$ cat src/rtl/pio_pkg.sv
// Shared types and constants for the PIO TX path: arbiter state encoding,
// source indices and the beat bundle carried on the 64-bit AXI4-Stream.
package pio_pkg;

    typedef enum logic [2:0] {
        IDLE  = 3'd0,
        CPL   = 3'd1,
        REQ   = 3'd2,
        ABORT = 3'd3,
        OFF   = 3'd4
    } state_e;

    localparam logic       SRC_CPL    = 1'b0;
    localparam logic       SRC_REQ    = 1'b1;
    localparam logic [7:0] TKEEP_FULL = 8'hFF;

    typedef struct packed {
        logic [63:0] tdata;
        logic [7:0]  tkeep;
        logic        tlast;
        logic        tvalid;
    } axis_beat_t;

endpackage

$ cat src/rtl/pio_tx_arbiter.sv
// Packet-atomic two-source arbiter onto the endpoint TX stream, with stall
// abort (tx_src_dsc plus flush of the stalled source) and turnoff handshake.
module pio_tx_arbiter
    import pio_pkg::*;
#(
    parameter int STALL_TIMEOUT = 64,
    parameter bit CPL_PRIORITY  = 1'b0
) (
    input  logic        user_clk,
    input  logic        user_reset,
    input  logic        user_lnk_up,

    input  logic [63:0] cpl_tdata,
    input  logic [7:0]  cpl_tkeep,
    input  logic        cpl_tlast,
    input  logic        cpl_tvalid,
    output logic        cpl_tready,

    input  logic [63:0] req_tdata,
    input  logic [7:0]  req_tkeep,
    input  logic        req_tlast,
    input  logic        req_tvalid,
    output logic        req_tready,

    output logic [63:0] s_axis_tx_tdata,
    output logic [7:0]  s_axis_tx_tkeep,
    output logic        s_axis_tx_tlast,
    output logic        s_axis_tx_tvalid,
    input  logic        s_axis_tx_tready,
    output logic        tx_src_dsc,

    input  logic        cfg_to_turnoff,
    output logic        cfg_turnoff_ok
);

    localparam int              CNT_W      = $clog2(STALL_TIMEOUT);
    localparam logic [CNT_W-1:0] STALL_LAST = CNT_W'(STALL_TIMEOUT - 1);

    state_e           state_q, state_d;
    logic             last_grant_q, last_grant_d;
    logic             flush_cpl_q, flush_cpl_d;
    logic             flush_req_q, flush_req_d;
    logic [CNT_W-1:0] stall_cnt_q, stall_cnt_d;
    logic             turnoff_ok_q, turnoff_ok_d;

    axis_beat_t cpl_beat, req_beat, gnt_beat, out_beat;
    logic       cpl_eligible, req_eligible, pick_cpl;
    logic       abort_start;

    assign cpl_beat = '{tdata: cpl_tdata, tkeep: cpl_tkeep, tlast: cpl_tlast, tvalid: cpl_tvalid};
    assign req_beat = '{tdata: req_tdata, tkeep: req_tkeep, tlast: req_tlast, tvalid: req_tvalid};

    // A source still draining an aborted TLP is never offered a new grant.
    assign cpl_eligible = cpl_tvalid & ~flush_cpl_q;
    assign req_eligible = req_tvalid & ~flush_req_q;

    always_comb begin
        if (CPL_PRIORITY) begin
            pick_cpl = cpl_eligible;
        end else begin
            pick_cpl = cpl_eligible & (~req_eligible | (last_grant_q == SRC_REQ));
        end
    end

    // Zero-latency data path: the granted source is muxed straight through.
    always_comb begin
        // NOTE: every combinational output gets a default first so no path
        // through the case statement leaves a latch behind.
        gnt_beat   = '0;
        out_beat   = '0;
        tx_src_dsc = 1'b0;
        unique case (state_q)
            CPL:     gnt_beat = cpl_beat;
            REQ:     gnt_beat = req_beat;
            default: gnt_beat = '0;
        endcase
        out_beat = gnt_beat;
        if (state_q == ABORT) begin
            out_beat   = '{tdata: '0, tkeep: TKEEP_FULL, tlast: 1'b1, tvalid: 1'b1};
            tx_src_dsc = 1'b1;
        end
    end

    assign s_axis_tx_tdata  = out_beat.tdata;
    assign s_axis_tx_tkeep  = out_beat.tkeep;
    assign s_axis_tx_tlast  = out_beat.tlast;
    assign s_axis_tx_tvalid = out_beat.tvalid;

    assign cpl_tready = flush_cpl_q | ((state_q == CPL) & s_axis_tx_tready);
    assign req_tready = flush_req_q | ((state_q == REQ) & s_axis_tx_tready);

    always_comb begin
        state_d      = state_q;
        last_grant_d = last_grant_q;
        stall_cnt_d  = '0;
        abort_start  = 1'b0;
        unique case (state_q)
            IDLE: begin
                if (cfg_to_turnoff) begin
                    state_d = OFF;
                end else if (user_lnk_up && (cpl_eligible || req_eligible)) begin
                    state_d = pick_cpl ? CPL : REQ;
                end
            end
            CPL, REQ: begin
                // An offered beat always beats the timeout, even on the last count.
                if (gnt_beat.tvalid) begin
                    if (s_axis_tx_tready && gnt_beat.tlast) begin
                        state_d      = IDLE;
                        last_grant_d = (state_q == CPL) ? SRC_CPL : SRC_REQ;
                    end
                end else if (stall_cnt_q == STALL_LAST) begin
                    state_d     = ABORT;
                    abort_start = 1'b1;
                end else begin
                    stall_cnt_d = stall_cnt_q + CNT_W'(1);
                end
            end
            ABORT: begin
                if (s_axis_tx_tready) begin
                    state_d = IDLE;
                end
            end
            OFF: begin
                if (!cfg_to_turnoff) begin
                    state_d = IDLE;
                end
            end
            default: state_d = IDLE;
        endcase
    end

    // Flush runs independently of the FSM and ends on the source's own tlast.
    always_comb begin
        flush_cpl_d = flush_cpl_q;
        flush_req_d = flush_req_q;
        if (flush_cpl_q && cpl_tvalid && cpl_tlast) begin
            flush_cpl_d = 1'b0;
        end
        if (flush_req_q && req_tvalid && req_tlast) begin
            flush_req_d = 1'b0;
        end
        if (abort_start && (state_q == CPL)) begin
            flush_cpl_d = 1'b1;
        end
        if (abort_start && (state_q == REQ)) begin
            flush_req_d = 1'b1;
        end
    end

    assign turnoff_ok_d   = (state_d == OFF);
    assign cfg_turnoff_ok = turnoff_ok_q;

    // NOTE: state registers use non-blocking assignments so every flop samples
    // the pre-edge value of its neighbours regardless of statement order.
    always_ff @(posedge user_clk) begin
        if (user_reset) begin
            state_q      <= IDLE;
            last_grant_q <= SRC_REQ;
            flush_cpl_q  <= 1'b0;
            flush_req_q  <= 1'b0;
            stall_cnt_q  <= '0;
            turnoff_ok_q <= 1'b0;
        end else begin
            state_q      <= state_d;
            last_grant_q <= last_grant_d;
            flush_cpl_q  <= flush_cpl_d;
            flush_req_q  <= flush_req_d;
            stall_cnt_q  <= stall_cnt_d;
            turnoff_ok_q <= turnoff_ok_d;
        end
    end

endmodule
$ cat config.mk
export PLATFORM = ihp-sg13g2
export DESIGN_NAME = pio_tx_arbiter
export DESIGN_NICKNAME = d
export VERILOG_FILES = /design/src/rtl/pio_pkg.sv /design/src/rtl/pio_tx_arbiter.sv
export SDC_FILE = /design/constraint.sdc
export NUM_CORES = 1
export LEC_CHECK = 0
export ABC_AREA = 1
export BUFFER_PORTS_ARGS = -buffer_cell sg13g2_buf_2
export CAP_MARGIN = 20
export CORE_MARGIN = 22
export CORE_UTILIZATION = 39
export DETAILED_ROUTE_END_ITERATION = 8
export GPL_TIMING_DRIVEN = 0
export HOLD_SLACK_MARGIN = 0.03
export PLACE_DENSITY = 0.86
export SKIP_LAST_GASP = 1
export SLEW_MARGIN = 30
export SYNTH_ARGS = -nofsm -noshare
export SYNTH_HDL_FRONTEND = slang
export SYNTH_SLANG_ARGS = --single-unit
$ cat constraint.sdc
create_clock -name user_clk -period 1.7 [get_ports user_clk]
set_clock_uncertainty 0.15 [all_clocks]
set_input_delay 0.085 -clock user_clk [delete_from_list [all_inputs] [get_ports user_clk]]
set_output_delay 0.085 -clock user_clk [all_outputs]
set_load 0.05 [all_outputs]
# Word level (Yosys, flattened, before mapping)
# Cells that the tools add are included.
# totals
ff_bits	13
output_inout_bits	78
input_bits	153
elab_cells	60
# op_classes
reduce_logical	15
bitwise	12
n_eq_ne	6
n_addsub	1
mux	20
# ops
cell	count
$pmux W74 S2	1
$mux W74	1
$mux W3	7
$pmux W3 S4	1
$mux W1	9
$logic_and A1 B1 Y1	8
$add A6 B1 Y6 const B	1
$eq A3 B2 Y1 const B	2
$eq A3 B3 Y1 const B	2
$eq A6 B6 Y1 const B	1
$and A1 B1 Y1	5
$not A1 Y1	4
$reduce_bool A2 Y1	2
$reduce_or A4 Y1	1
$eq A3 B1 Y1 const B	1
$logic_not A3 Y1	1
$or A1 B1 Y1	3
$reduce_and A3 Y1	1
$mux W2	1
$reduce_or A2 Y1	1
$logic_or A1 B1 Y1	1

# Logic depth before layout (Yosys ltp)
# Gate-level depths: netlist of the first run.
# logic_depth
depth_word	10
mapped_depth	10
mapped_depth_nobuf	10

# Worst setup path before layout of the first run
# OpenSTA, ideal clock, no wires.
# synth_path
path_type	register to register
from	reg state_q[2]
to	reg state_q[0]
stages_incl_launch_ff	8
arrival_time_ps	1143
n_path_buf	0
synth_period_minus_slack_ps	1414
slack_ps	286
setup_ps	121
required_time_ps	1429
path_cell_list	dfrbpq_1 inv_1 nand2_2 nor2_1 inv_1 nor2_1 a21oi_1 a21oi_2
# synth_between
elab_chain_len	6
word_cells_on_any_way	11
classes_between	eq/ne (4); mux (4); reduce/logical (3)
# synth_lines
item	line	text
start, declared	pio_tx_arbiter.sv:39	state_e state_q, state_d;
start signal, assigned	pio_tx_arbiter.sv:165	state_q <= state_d;
$eq A3 B2 Y1 / $eq A3 B1 Y1 (equally long branches)	pio_tx_arbiter.sv:72, pio_tx_arbiter.sv:97	
$pmux W74 S2	pio_tx_arbiter.sv:72	unique case (state_q)
$logic_and A1 B1 Y1	pio_tx_arbiter.sv:108	if (s_axis_tx_tready && gnt_beat.tlast) begin
$mux W3	pio_tx_arbiter.sv:108	
$mux W3	pio_tx_arbiter.sv:107	if (gnt_beat.tvalid) begin
$pmux W3 S4 *	pio_tx_arbiter.sv:97	unique case (state_q)
# Every way passes the cells marked *; elsewhere a longest branch is shown, timed or not.
# A chain may end at the register's enable or synchronous reset.

# Worst setup path in the final report of the first run
# layout_path
from	reg state_q[1]
to	out s_axis_tx_tdata[28]
# layout_between
elab_chain_len	3
word_cells_on_any_way	5
classes_between	eq/ne (3); mux (2)
# layout_lines
item	line	text
$eq A3 B2 Y1 / $eq A3 B1 Y1 (equally long branches)	pio_tx_arbiter.sv:72	
$pmux W74 S2	pio_tx_arbiter.sv:72	
$mux W74 *	pio_tx_arbiter.sv:78	if (state_q == ABORT) begin
end, declared	pio_tx_arbiter.sv:25	output logic [63:0] s_axis_tx_tdata,
# Marks and branches as above.

==> flow_summary.ini, run 1 <==
[run_status]
run_status = complete, no violations

[sta]
final_count_of_hold_timing_violations = 0
pins_over_their_fanout_limit = 0
rsz0062_at_grt = false
fin_ws_ns = 0.100
drv_slew = 0
setup-tns-final_ns = 0
setup-violations-final = 0
worstMarginPinSlew_ns = 0.181
max-slew-margin-rel = 0.928
whs_ns = 0.0282
max_freq_mhz = 625
layout_worst_path_cycle_share = 0.941
layout_min_cycle_time_ns = 1.60

[routing]
metal4_wirelength_um = 719
via_per_inst = 4.99
detail_route.wirelength_mm = 15.2
wl_metal2_mm = 7.72
dr_wl_metal3_mm = 6.80
post_drt_wl_per_cell_um = 25.7
route.detailed.drc = 0
total_via_count_after_detailed_routing = 2964
topRoutingLayerUsed = Metal4
firstDrtPassIters = 4
detail_route.iter0.violations = 146
detail-route-antenna-nets = 0

[yosys]
synth.cell_area_um2 = 3040
yosysTopAreaCell = sg13g2_o21ai_1
synth_top_area_share = 0.254
ys_seq_elements = 12
ys_seq_area_frac = 0.193
synthesized_area_divided_by_synthesized_cell_count_um2 = 9.29
yosys.cell_types.count = 26
synth_top_cells_by_area = sg13g2_o21ai_1 (25%), sg13g2_dfrbpq_1 (19%), sg13g2_nand2_1 (19%), sg13g2_inv_1 (16%), sg13g2_buf_2 (4.2%)
postSynthCellCount = 327
ys_warn_count = 1

[finish]
layout.nets = 749
n_antenna_cell = 0
layout.cells.most_common_list = sg13g2_buf_2 (232), sg13g2_inv_1 (87), sg13g2_o21ai_1 (85), sg13g2_nand2_1 (79), sg13g2_buf_4 (28)
area_delta_synth_final_pct = 84.8
layout.cells.most_common = sg13g2_buf_2
final_cell_count_no_fill = 594
drive_above_1_share = 0.471

[cts]
clock_tree.root_cell = sg13g2_buf_4
tritoncts = built
clock_latency_ns = 0.17
clk_pin_slew_ns = 0.05
tritoncts_num_sinks = 12
ctsHtreeMaxLevel = 1
cts_buffers = 3
cts_buffer_depth = 2

[floorplanning]
core_region_area_um2 = 7640
fp.dieW_um = 132
floorplan.io_pins = 231
dieHeight_um = 132
tap-cell-count = 0
dieArea_um2 = 17500
initial_utilization = 0.398
count_of_standard_cell_rows = 23

[pwr]
vdd_ir_drop_max_uv = 1930
power_per_cell_area_nw_per_um2 = 157
power.static_leakage_uw = 0.172

[min_path]
hold_depth = 3
holdCritPathClass = primary input to flip-flop
hold_path_startpoint = cpl_tlast
worst_hold_path_ep = flush_cpl_q$_SDFFE_PP0P_

[placed_design]
placedCellCount = 585
gp_congestion = 0.644
hpwl_mm = 13.4
place_ws_ns = 0.0420
io_buffer_count = 230

[grt]
number_of_global_route_vias_before_repair = 2782
grt.total_usage = 0.114
global_route_wire_length_before_repair_mm = 21.3
grt_max_degree = 9
global_route.overflow_total = 0
antenna_found_initial = 0

[worst_setup_path]
timing.rr.start = state_q[2]$_SDFF_PP0_
worst_setup_path_start_kind = flip-flop
worst-endpoint-arrival_ns = 1.36
crit_path_max_fanout = 8
regToRegEndpoint = flush_req_q$_SDFFE_PP0P_
timing.reg2reg.setup_slack_ns = 0.49
reg2reg_depth = 11
required_ns = 1.46
worstSetupEndpointType = output pin
worstSetupPathType = flip-flop to output pin

[run]
maxCapViolCount = 0
==> per-stage QoR <==
| stage | cell area [um2] | utilization | total power (uW) |
|---|---|---|---|
| final | 5620 | 0.736 | 884 |
| after global routing | 5620 | 0.736 | 920 |
| after CTS | 5550 | 0.727 | 879 |
| after detailed placement | 5330 | 0.698 | 741 |
| after global placement | 5210 | 0.682 | 728 |
| after floorplan | 3120 | - | 558 |
==> synthesized netlist by cell type <==
master	instances
sg13g2_inv_1	87
sg13g2_o21ai_1	85
sg13g2_nand2_1	79
sg13g2_buf_2	14
sg13g2_dfrbpq_1	12
sg13g2_nor2_1	9
sg13g2_a21oi_1	7
sg13g2_nand2_2	4
sg13g2_nand3_1	4
sg13g2_nor2_2	3
sg13g2_nor2b_2	3
sg13g2_a21o_1	2
sg13g2_a21oi_2	2
sg13g2_buf_1	2
sg13g2_nor3_1	2
sg13g2_nor3_2	2
sg13g2_and3_1	1
sg13g2_inv_2	1
sg13g2_inv_4	1
sg13g2_nand2b_1	1
sg13g2_nand2b_2	1
sg13g2_nand4_1	1
sg13g2_nor2b_1	1
sg13g2_nor4_1	1
sg13g2_tiehi	1
sg13g2_xnor2_1	1
==> power by group <==
group	switching [uW]	internal, uW
sequential	3.34	383
combinational	209	162
clock	61.3	65.0
==> flip-flops by register name, indices dropped and copies added (netlist names) <==
name	count
last_grant_q	1
stall_cnt_q	6
flush_cpl_q	1
state_q	3
flush_req_q	1
==> metal layers <==
metal   global-route usage  up-vias
Metal5                   0        -
Metal4             0.00107        0
Metal3               0.174      120
Metal2               0.295     1323
Metal1                   -     1521
==> repair_timing <==
action | in CTS | in global routing
setup endpoints to repair | 51 | 51
hold buffers | 4 | 0
setup buffers | 0 | 2
pin swaps | 1 | 3
endpoints found under the hold margin | 6 | 0
gates resized for setup | 28 | 13
==> worst max-delay path, cell delays in order (launching register included) <==
cell and delay [ns]:
sg13g2_dfrbpq_2 0.21, sg13g2_buf_2 0.10, sg13g2_buf_4 0.12, sg13g2_nand2_1 0.06, sg13g2_buf_2 0.10, sg13g2_buf_4 0.10, sg13g2_buf_2 0.09, sg13g2_buf_2 0.12
sg13g2_o21ai_1 0.14, sg13g2_buf_4 0.17
==> layout make-up <==
| cell class | count | area, um2 |
|---|---|---|
| plain buffers | 16 | 142 |
| clock buffers | 3 | 43.5 |
| flip-flops and latches | 12 | 593 |
| multi-input cells | 209 | 1810 |
| inverters | 89 | 492 |
| fillers | 392 | 2020 |
| tie cells | 12 | 87.1 |
| repair buffers | 253 | 2450 |
==> logic make-up after synthesis <==
group,Yosys count,share of synthesized area
xor gates and xnor gates,1,0.00478
DFF,12,0.193
other,1,0.00239
buffers and inverters,105,0.208
AOI/OAI and AO/OA,96,0.293
and+or+nand+nor,112,0.299
==> worst max path at each step <==
| stage | startpoint | endpoint | slack, ns |
|---|---|---|---|
| floorplan | state_q[2]$_SDFF_PP0_ | state_q[0]$_SDFF_PP0_ | 0.29 |
| global placement | state_q[2]$_SDFF_PP0_ | s_axis_tx_tdata[33] | 0.40 |
| detailed placement | state_q[1]$_SDFF_PP0_ | s_axis_tx_tdata[28] | 0.04 |
| CTS | state_q[1]$_SDFF_PP0_ | s_axis_tx_tdata[28] | -0.007 |
| global route | state_q[2]$_SDFF_PP0_ | s_axis_tx_tdata[27] | 0.006 |
| finish | state_q[1]$_SDFF_PP0_ | s_axis_tx_tdata[28] | 0.10 |
No activity file was read; power rests on OpenSTA's default activity.
==> run 2: changes to the inputs <==
--- a/config.mk
+++ b/config.mk
@@ -6,14 +6,16 @@
 export NUM_CORES = 1
 export LEC_CHECK = 0
 export ABC_AREA = 1
-export BUFFER_PORTS_ARGS = -buffer_cell sg13g2_buf_2
+export BUFFER_PORTS_ARGS = -buffer_cell sg13g2_buf_4
 export CAP_MARGIN = 20
 export CORE_MARGIN = 22
 export CORE_UTILIZATION = 39
 export DETAILED_ROUTE_END_ITERATION = 8
+export GPL_ROUTABILITY_DRIVEN = 1
 export GPL_TIMING_DRIVEN = 0
 export HOLD_SLACK_MARGIN = 0.03
 export PLACE_DENSITY = 0.86
+export SETUP_SLACK_MARGIN = 0.3
 export SKIP_LAST_GASP = 1
 export SLEW_MARGIN = 30
 export SYNTH_ARGS = -nofsm -noshare
==> flow_summary.ini, run 2 <==
[yosys]
ys_seq_elements = 12
postSynthCellCount = 327
yosysTopAreaCell = sg13g2_o21ai_1
yosys.cell_types.count = 26
synth-main-ff-cell = sg13g2_dfrbpq_1
ys_seq_area_frac = 0.193
ys_warn_count = 1
synth.cell_area_um2 = 3040
synthMostInstantiatedCell = sg13g2_inv_1
synth_top_cells_by_area = sg13g2_o21ai_1 (25%), sg13g2_dfrbpq_1 (19%), sg13g2_nand2_1 (19%), sg13g2_inv_1 (16%), sg13g2_buf_2 (4.2%)
synth_top_area_share = 0.254
synthesized_area_divided_by_synthesized_cell_count_um2 = 9.29
yosys-top-cells-count = sg13g2_inv_1 (87), sg13g2_o21ai_1 (85), sg13g2_nand2_1 (79)

[floorplanning]
fp.dieW_um = 132
floorplan.io_pins = 231
dieHeight_um = 132
count_of_standard_cell_rows = 23
initial_utilization = 0.398

[sta]
grt-worst-endpoint = s_axis_tx_tdata[20]
worst-ep-kind = primary output

[run_status]
run_status = did not finish
error_message = [ERROR DPL-0038] Utilization greater than 100%, impossible to legalize
failing_step = global routing (5_1_grt)

[cts]
cts_buffer_depth = 2
cts_buffers = 3
ctsHtreeMaxLevel = 1
tritoncts_num_sinks = 12
clock_tree.root_cell = sg13g2_buf_4

[placed_design]
io_buffer_count = 230
hpwl_mm = 15.0
gp_congestion = 0.665

[grt]
grt_max_degree = 9
[run 2: logic make-up after synthesis]
family                 share of synthesized area
AO/OA/AOI/OAI                              0.293
XOR/XNOR                                 0.00478
buffers and inverters                      0.208
flip-flops                                 0.193
other                                    0.00239
AND/OR/NAND/NOR                            0.299
[run 2: repair_timing]
item / 4_1_cts
setup endpoints to repair: 71
setup buffers: 17
pin swaps: 8
hold endpoints to repair: 7
hold buffers: 7
gates resized for setup: 77
[run 2: through the flow]
| step | setup slack (ns) | instance area, um2 | hold WS, ns | instances | util |
|---|---|---|---|---|---|
| 3_3_place_gp | 0.405 | 6460 | 0.101 | 568 | 0.846 |
| 2_1_floorplan | 0.342 | 3120 | -0.0151 | 338 | - |
| 4_1_cts | 0.300 | 7470 | 0.0963 | 612 | 0.978 |
| 3_5_place_dp | 0.0348 | 6580 | 0.104 | 585 | 0.862 |
==> run 3: changes to the inputs <==
--- a/config.mk
+++ b/config.mk
@@ -9,13 +9,11 @@
 export BUFFER_PORTS_ARGS = -buffer_cell sg13g2_buf_4
 export CAP_MARGIN = 20
 export CORE_MARGIN = 22
-export CORE_UTILIZATION = 39
+export CORE_UTILIZATION = 34
 export DETAILED_ROUTE_END_ITERATION = 8
 export GPL_ROUTABILITY_DRIVEN = 1
 export GPL_TIMING_DRIVEN = 0
-export HOLD_SLACK_MARGIN = 0.03
-export PLACE_DENSITY = 0.86
-export SETUP_SLACK_MARGIN = 0.3
+export PLACE_DENSITY_LB_ADDON = 0.15
 export SKIP_LAST_GASP = 1
 export SLEW_MARGIN = 30
 export SYNTH_ARGS = -nofsm -noshare
==> flow_summary.ini, run 3 (same netlist as run 1, synthesis figures left out) <==
[floorplanning]
dieHeight_um = 139
tap-cell-count = 0
fp.dieW_um = 139
core_region_area_um2 = 8530
count_of_standard_cell_rows = 24
initial_utilization = 0.356
dieArea_um2 = 19200
floorplan.io_pins = 231

[grt]
number_of_global_route_vias_before_repair = 2859
grt.total_usage = 0.110
grt_max_degree = 9
global_route.overflow_total = 0
metal2_usage_in_global_routing = 0.276
busiest_layer = Metal2
antenna_found_initial = 0
global_route.usage.metal3 = 0.174
global_route_wire_length_before_repair_mm = 22.6
grt_util_metal4 = 0.00363

[sta]
setup-tns-final_ns = 0
max_freq_mhz = 625
max-slew-margin-rel = 0.934
whs_ns = 0.00838
final_count_of_hold_timing_violations = 0
fin_ws_ns = 0.101
layout_min_cycle_time_ns = 1.60
worstMarginPinSlew_ns = 0.165
layout_worst_path_cycle_share = 0.940
setup-violations-final = 0
pins_over_their_fanout_limit = 0
drv_slew = 0

[cts]
clock_latency_ns = 0.17
clk_pin_slew_ns = 0.05
tritoncts_num_sinks = 12
ctsHtreeMaxLevel = 1
clock_tree.root_cell = sg13g2_buf_4
cts_buffers = 3
tritoncts = built
cts_buffer_depth = 2

[finish]
layout.cells.most_common_list = sg13g2_buf_4 (236), sg13g2_inv_1 (87), sg13g2_o21ai_1 (85), sg13g2_nand2_1 (79), sg13g2_buf_2 (24)
multi_input_area_um2 = 1810
regMostFlops = stall_cnt_q
drive_above_1_share = 0.473
final_design_area_excluding_fillers_um2 = 6720
largest_register_ffs = 6
area_taken_by_flip_flops_and_latches_um2 = 593
top_regs = stall_cnt_q: 6 flops, state_q: 3 flops
layout.cells.most_common = sg13g2_buf_4
n_antenna_cell = 0
layout.nets = 747
filler_cell_count = 382
area_delta_synth_final_pct = 121

[placed_design]
place_ws_ns = 0.0426
area_of_placed_instances_um2 = 6580
hpwl_mm = 14.5
gp_congestion = 0.649
io_buffer_count = 230

[worst_setup_path]
worstSetupPathType = flip-flop to output pin
worst-endpoint-arrival_ns = 1.36
worst_setup_path_start_kind = flip-flop
crit_path_max_fanout = 8
worstSetupEndpointType = output pin
required_ns = 1.46

[routing]
via_per_inst = 4.76
route.detailed.drc = 0
detail_route.iter0.violations = 170
firstDrtPassIters = 4
total_via_count_after_detailed_routing = 2817
post_drt_wl_per_cell_um = 26.7
dr_wl_metal3_mm = 7.19
metal4_wirelength_um = 825
wl_metal2_mm = 7.78
detail_route.wirelength_mm = 15.8
detail-route-antenna-nets = 0

[pwr]
power.static_leakage_uw = 0.193
power_per_cell_area_nw_per_um2 = 145
vdd_ir_drop_max_uv = 2030

[run_status]
run_status = complete, no violations

[min_path]
holdCritPathClass = primary input to flip-flop

[run]
maxCapViolCount = 0
-- run 3: per-layer routing --
| metal | vias to the layer above | part of all wire |
|---|---|---|
| Metal5 | - | 0 |
| Metal4 | 0 | 0.052 |
| Metal3 | 73 | 0.46 |
| Metal2 | 1225 | 0.49 |
| Metal1 | 1519 | - |
-- run 3: worst max-delay path, cell delays in order (launching register included) --
cell	delay [ns]
sg13g2_dfrbpq_2	0.21
sg13g2_buf_2	0.10
sg13g2_buf_4	0.12
sg13g2_nand2_1	0.06
sg13g2_buf_2	0.09
sg13g2_buf_2	0.12
sg13g2_buf_2	0.10
sg13g2_buf_4	0.10
sg13g2_o21ai_1	0.12
sg13g2_buf_4	0.17
-- run 3: through the flow --
stage | instances | total power, uW | util
final | 592 | 974 | 0.787
after detailed placement | 585 | 844 | 0.771
after floorplan | 338 | 558 | -
after global placement | 568 | 829 | 0.757
after global routing | 592 | 1020 | 0.787
after CTS | 590 | 974 | 0.782
-- run 3: report_power, final --
group          internal, uW  total [uW]  switching [uW]
logic                   252         461             209
clock network          65.0         127            62.1
registers               383         386            3.47
total                   700         974             275
-- run 3: layout make-up --
class | instances | share of cell area
Sequential cell | 12 | 0.0883
Multi-Input combinational cell | 209 | 0.270
Buffer | 16 | 0.0211
Tie cell | 12 | 0.0130
Timing Repair Buffer | 251 | 0.528
Inverter | 89 | 0.0732
Clock buffer | 3 | 0.00648
-- run 3: final timing paths --
check                                               start                   endpoint  slack (ns)  depth (start not counted)
worst min register to register  stall_cnt_q[0]$_SDFF_PP0_  stall_cnt_q[0]$_SDFF_PP0_        0.14                          1
worst min-delay path                           req_tvalid   flush_req_q$_SDFFE_PP0P_       0.008                          3
worst max-delay path                state_q[1]$_SDFF_PP0_         s_axis_tx_tdata[1]        0.10                          9
worst max register to register      state_q[2]$_SDFF_PP0_      state_q[0]$_SDFF_PP0_        0.42                         10
-- run 3: timing repair --
item,in CTS,in global routing
endpoints found under the setup margin,56,56
pin swaps,0,3
endpoints found under the hold margin,6,0
hold buffers,2,0
resized for setup,9,10
setup buffers,0,2
==> run 4: changes to the inputs <==
--- a/config.mk
+++ b/config.mk
@@ -14,6 +14,7 @@
 export GPL_ROUTABILITY_DRIVEN = 1
 export GPL_TIMING_DRIVEN = 0
 export PLACE_DENSITY_LB_ADDON = 0.15
+export RECOVER_POWER = 25
 export SKIP_LAST_GASP = 1
 export SLEW_MARGIN = 30
 export SYNTH_ARGS = -nofsm -noshare
==> flow_summary.ini, run 4 (same netlist as run 1, synthesis figures left out) <==
[run_status]
run_status = complete, no violations

[floorplanning]
count_of_standard_cell_rows = 24
dieArea_um2 = 19200
dieHeight_um = 139
tap-cell-count = 0
core_region_area_um2 = 8530
initial_utilization = 0.356
fp.dieW_um = 139
floorplan.io_pins = 231

[pwr]
power_per_cell_area_nw_per_um2 = 146
power.static_leakage_uw = 0.193
total_power_uw = 974
vdd_ir_drop_max_uv = 2280

[placed_design]
placedCellCount = 585
gp_congestion = 0.649
io_buffer_count = 230
hpwl_mm = 14.5

[worst_setup_path]
regToRegEndpoint = stall_cnt_q[1]$_SDFF_PP0_
reg2reg_depth = 8
required_ns = 1.46
number_of_buffer_and_inverter_instances_along_the_worst_setup_path = 7
timing.rr.start = state_q[2]$_SDFF_PP0_
critical_path.cell_chain = buf_2 > buf_4 > nand2_1 > buf_2 > buf_2 > buf_2 > buf_4 > o21ai_1 > buf_4
worstSetupPathType = flip-flop to output pin
worst-endpoint-arrival_ns = 1.37
crit_path_max_fanout = 8
crit_path_top_delay_cell = sg13g2_dfrbpq_2
crit_path_frequent_cell = sg13g2_buf_2
timing.reg2reg.setup_slack_ns = 0.37
worst_setup_path_start_kind = flip-flop
critPathMaxStageDelay_ns = 0.22
worstSetupEndpointType = output pin
path_delay_family = buffers and inverters

[grt]
antenna_found_initial = 0
global_route.overflow_total = 0
grt_max_degree = 9
number_of_global_route_vias_before_repair = 2859
global_route_wire_length_before_repair_mm = 22.6
grt.total_usage = 0.110

[run]
maxCapViolCount = 0

[cts]
tritoncts_num_sinks = 12
tritoncts = built
ctsHtreeMaxLevel = 1
clk_pin_slew_ns = 0.05
clock_tree.root_cell = sg13g2_buf_4
clock_latency_ns = 0.17
cts_buffers = 3
cts_buffer_depth = 2

[min_path]
hold_depth = 3
hold_path_startpoint = req_tvalid
worst_hold_path_ep = flush_req_q$_SDFFE_PP0P_
holdCritPathClass = primary input to flip-flop

[finish]
drive_above_1_share = 0.466
layout.cells.most_common = sg13g2_buf_4
layout.nets = 747
area_delta_synth_final_pct = 120
final_core_util = 0.784
n_antenna_cell = 0
layout.cells.most_common_list = sg13g2_buf_4 (233), sg13g2_inv_1 (87), sg13g2_o21ai_1 (85), sg13g2_nand2_1 (79), sg13g2_buf_2 (24)
top_regs = stall_cnt_q: 6 flops, state_q: 3 flops
final_cell_count_no_fill = 592
regMostFlops = stall_cnt_q
largest_register_ffs = 6

[sta]
pins_over_their_fanout_limit = 0
max_freq_mhz = 622
layout_worst_path_cycle_share = 0.945
drv_slew = 0
max-slew-margin-rel = 0.908
final_count_of_hold_timing_violations = 0
setup-violations-final = 0
worstMarginPinSlew_ns = 0.231
layout_min_cycle_time_ns = 1.61

[routing]
detail_route.wirelength_mm = 15.8
detail_route.iter0.violations = 175
detail-route-antenna-nets = 0
via_per_inst = 4.74
post_drt_wl_per_cell_um = 26.7
route.detailed.drc = 0
firstDrtPassIters = 4
total_via_count_after_detailed_routing = 2809
[run 4: worst register-to-register path, delay by kind of cell (launching register included)]
family	cells	stage delay [ns]
DFF	1	0.22
and+or+nand+nor	6	0.65
buffers and inverters	2	0.18
[run 4: power breakdown]
| group | switching [uW] | internal (uW) | total (uW) |
|---|---|---|---|
| sequential | 3.39 | 383 | 386 |
| clock | 63.8 | 65.1 | 129 |
| combinational | 209 | 250 | 459 |
| total | 276 | 698 | 974 |
[run 4: worst max path at each step]
stage	startpoint	to	slack (ns)	cells after the start
floorplan	state_q[2]$_SDFF_PP0_	state_q[0]$_SDFF_PP0_	0.29	7
global placement	state_q[2]$_SDFF_PP0_	s_axis_tx_tdata[24]	0.41	8
detailed placement	state_q[1]$_SDFF_PP0_	s_axis_tx_tdata[1]	0.04	9
CTS	state_q[1]$_SDFF_PP0_	s_axis_tx_tdata[21]	0.00008	9
global route	state_q[2]$_SDFF_PP0_	s_axis_tx_tdata[30]	-0.008	10
finish	state_q[1]$_SDFF_PP0_	s_axis_tx_tdata[1]	0.09	9
[run 4: cell type report]
type / instances / area, um2
clock buffers: 3 / 43.5
repair buffers: 251 / 3530
inverters: 89 / 492
multi-input cells: 209 / 1800
fillers: 386 / 1850
flip-flops and latches: 12 / 593
plain buffers: 16 / 142
tie cells: 12 / 87.1
[run 4: per-layer routing]
metal	share of wire	wire length [um]	GRT usage
Metal4	0.047	749	0.00363
Metal3	0.45	7190	0.174
Metal2	0.50	7860	0.276
Metal5	0	0	0
[run 4: repair_timing]
item | in CTS | in global routing
pin swaps | 0 | 3
setup buffers | 0 | 2
resized for setup | 9 | 10
hold buffers | 2 | 0
setup endpoints to repair | 56 | 56
hold endpoints to repair | 6 | 0
[run 4: metrics by stage]
stage | worst slack, ns | instance area [um2] | hold slack [ns] | TNS [ns]
floorplan | 0.286 | 3120 | -0.0151 | 0
global placement | 0.408 | 6460 | 0.102 | 0
detailed placement | 0.0426 | 6580 | 0.106 | 0
CTS | 0.0000806 | 6670 | 0.00751 | 0
global route | -0.00809 | 6690 | 0.0106 | -0.0108
finish | 0.0930 | 6690 | 0.0127 | 0
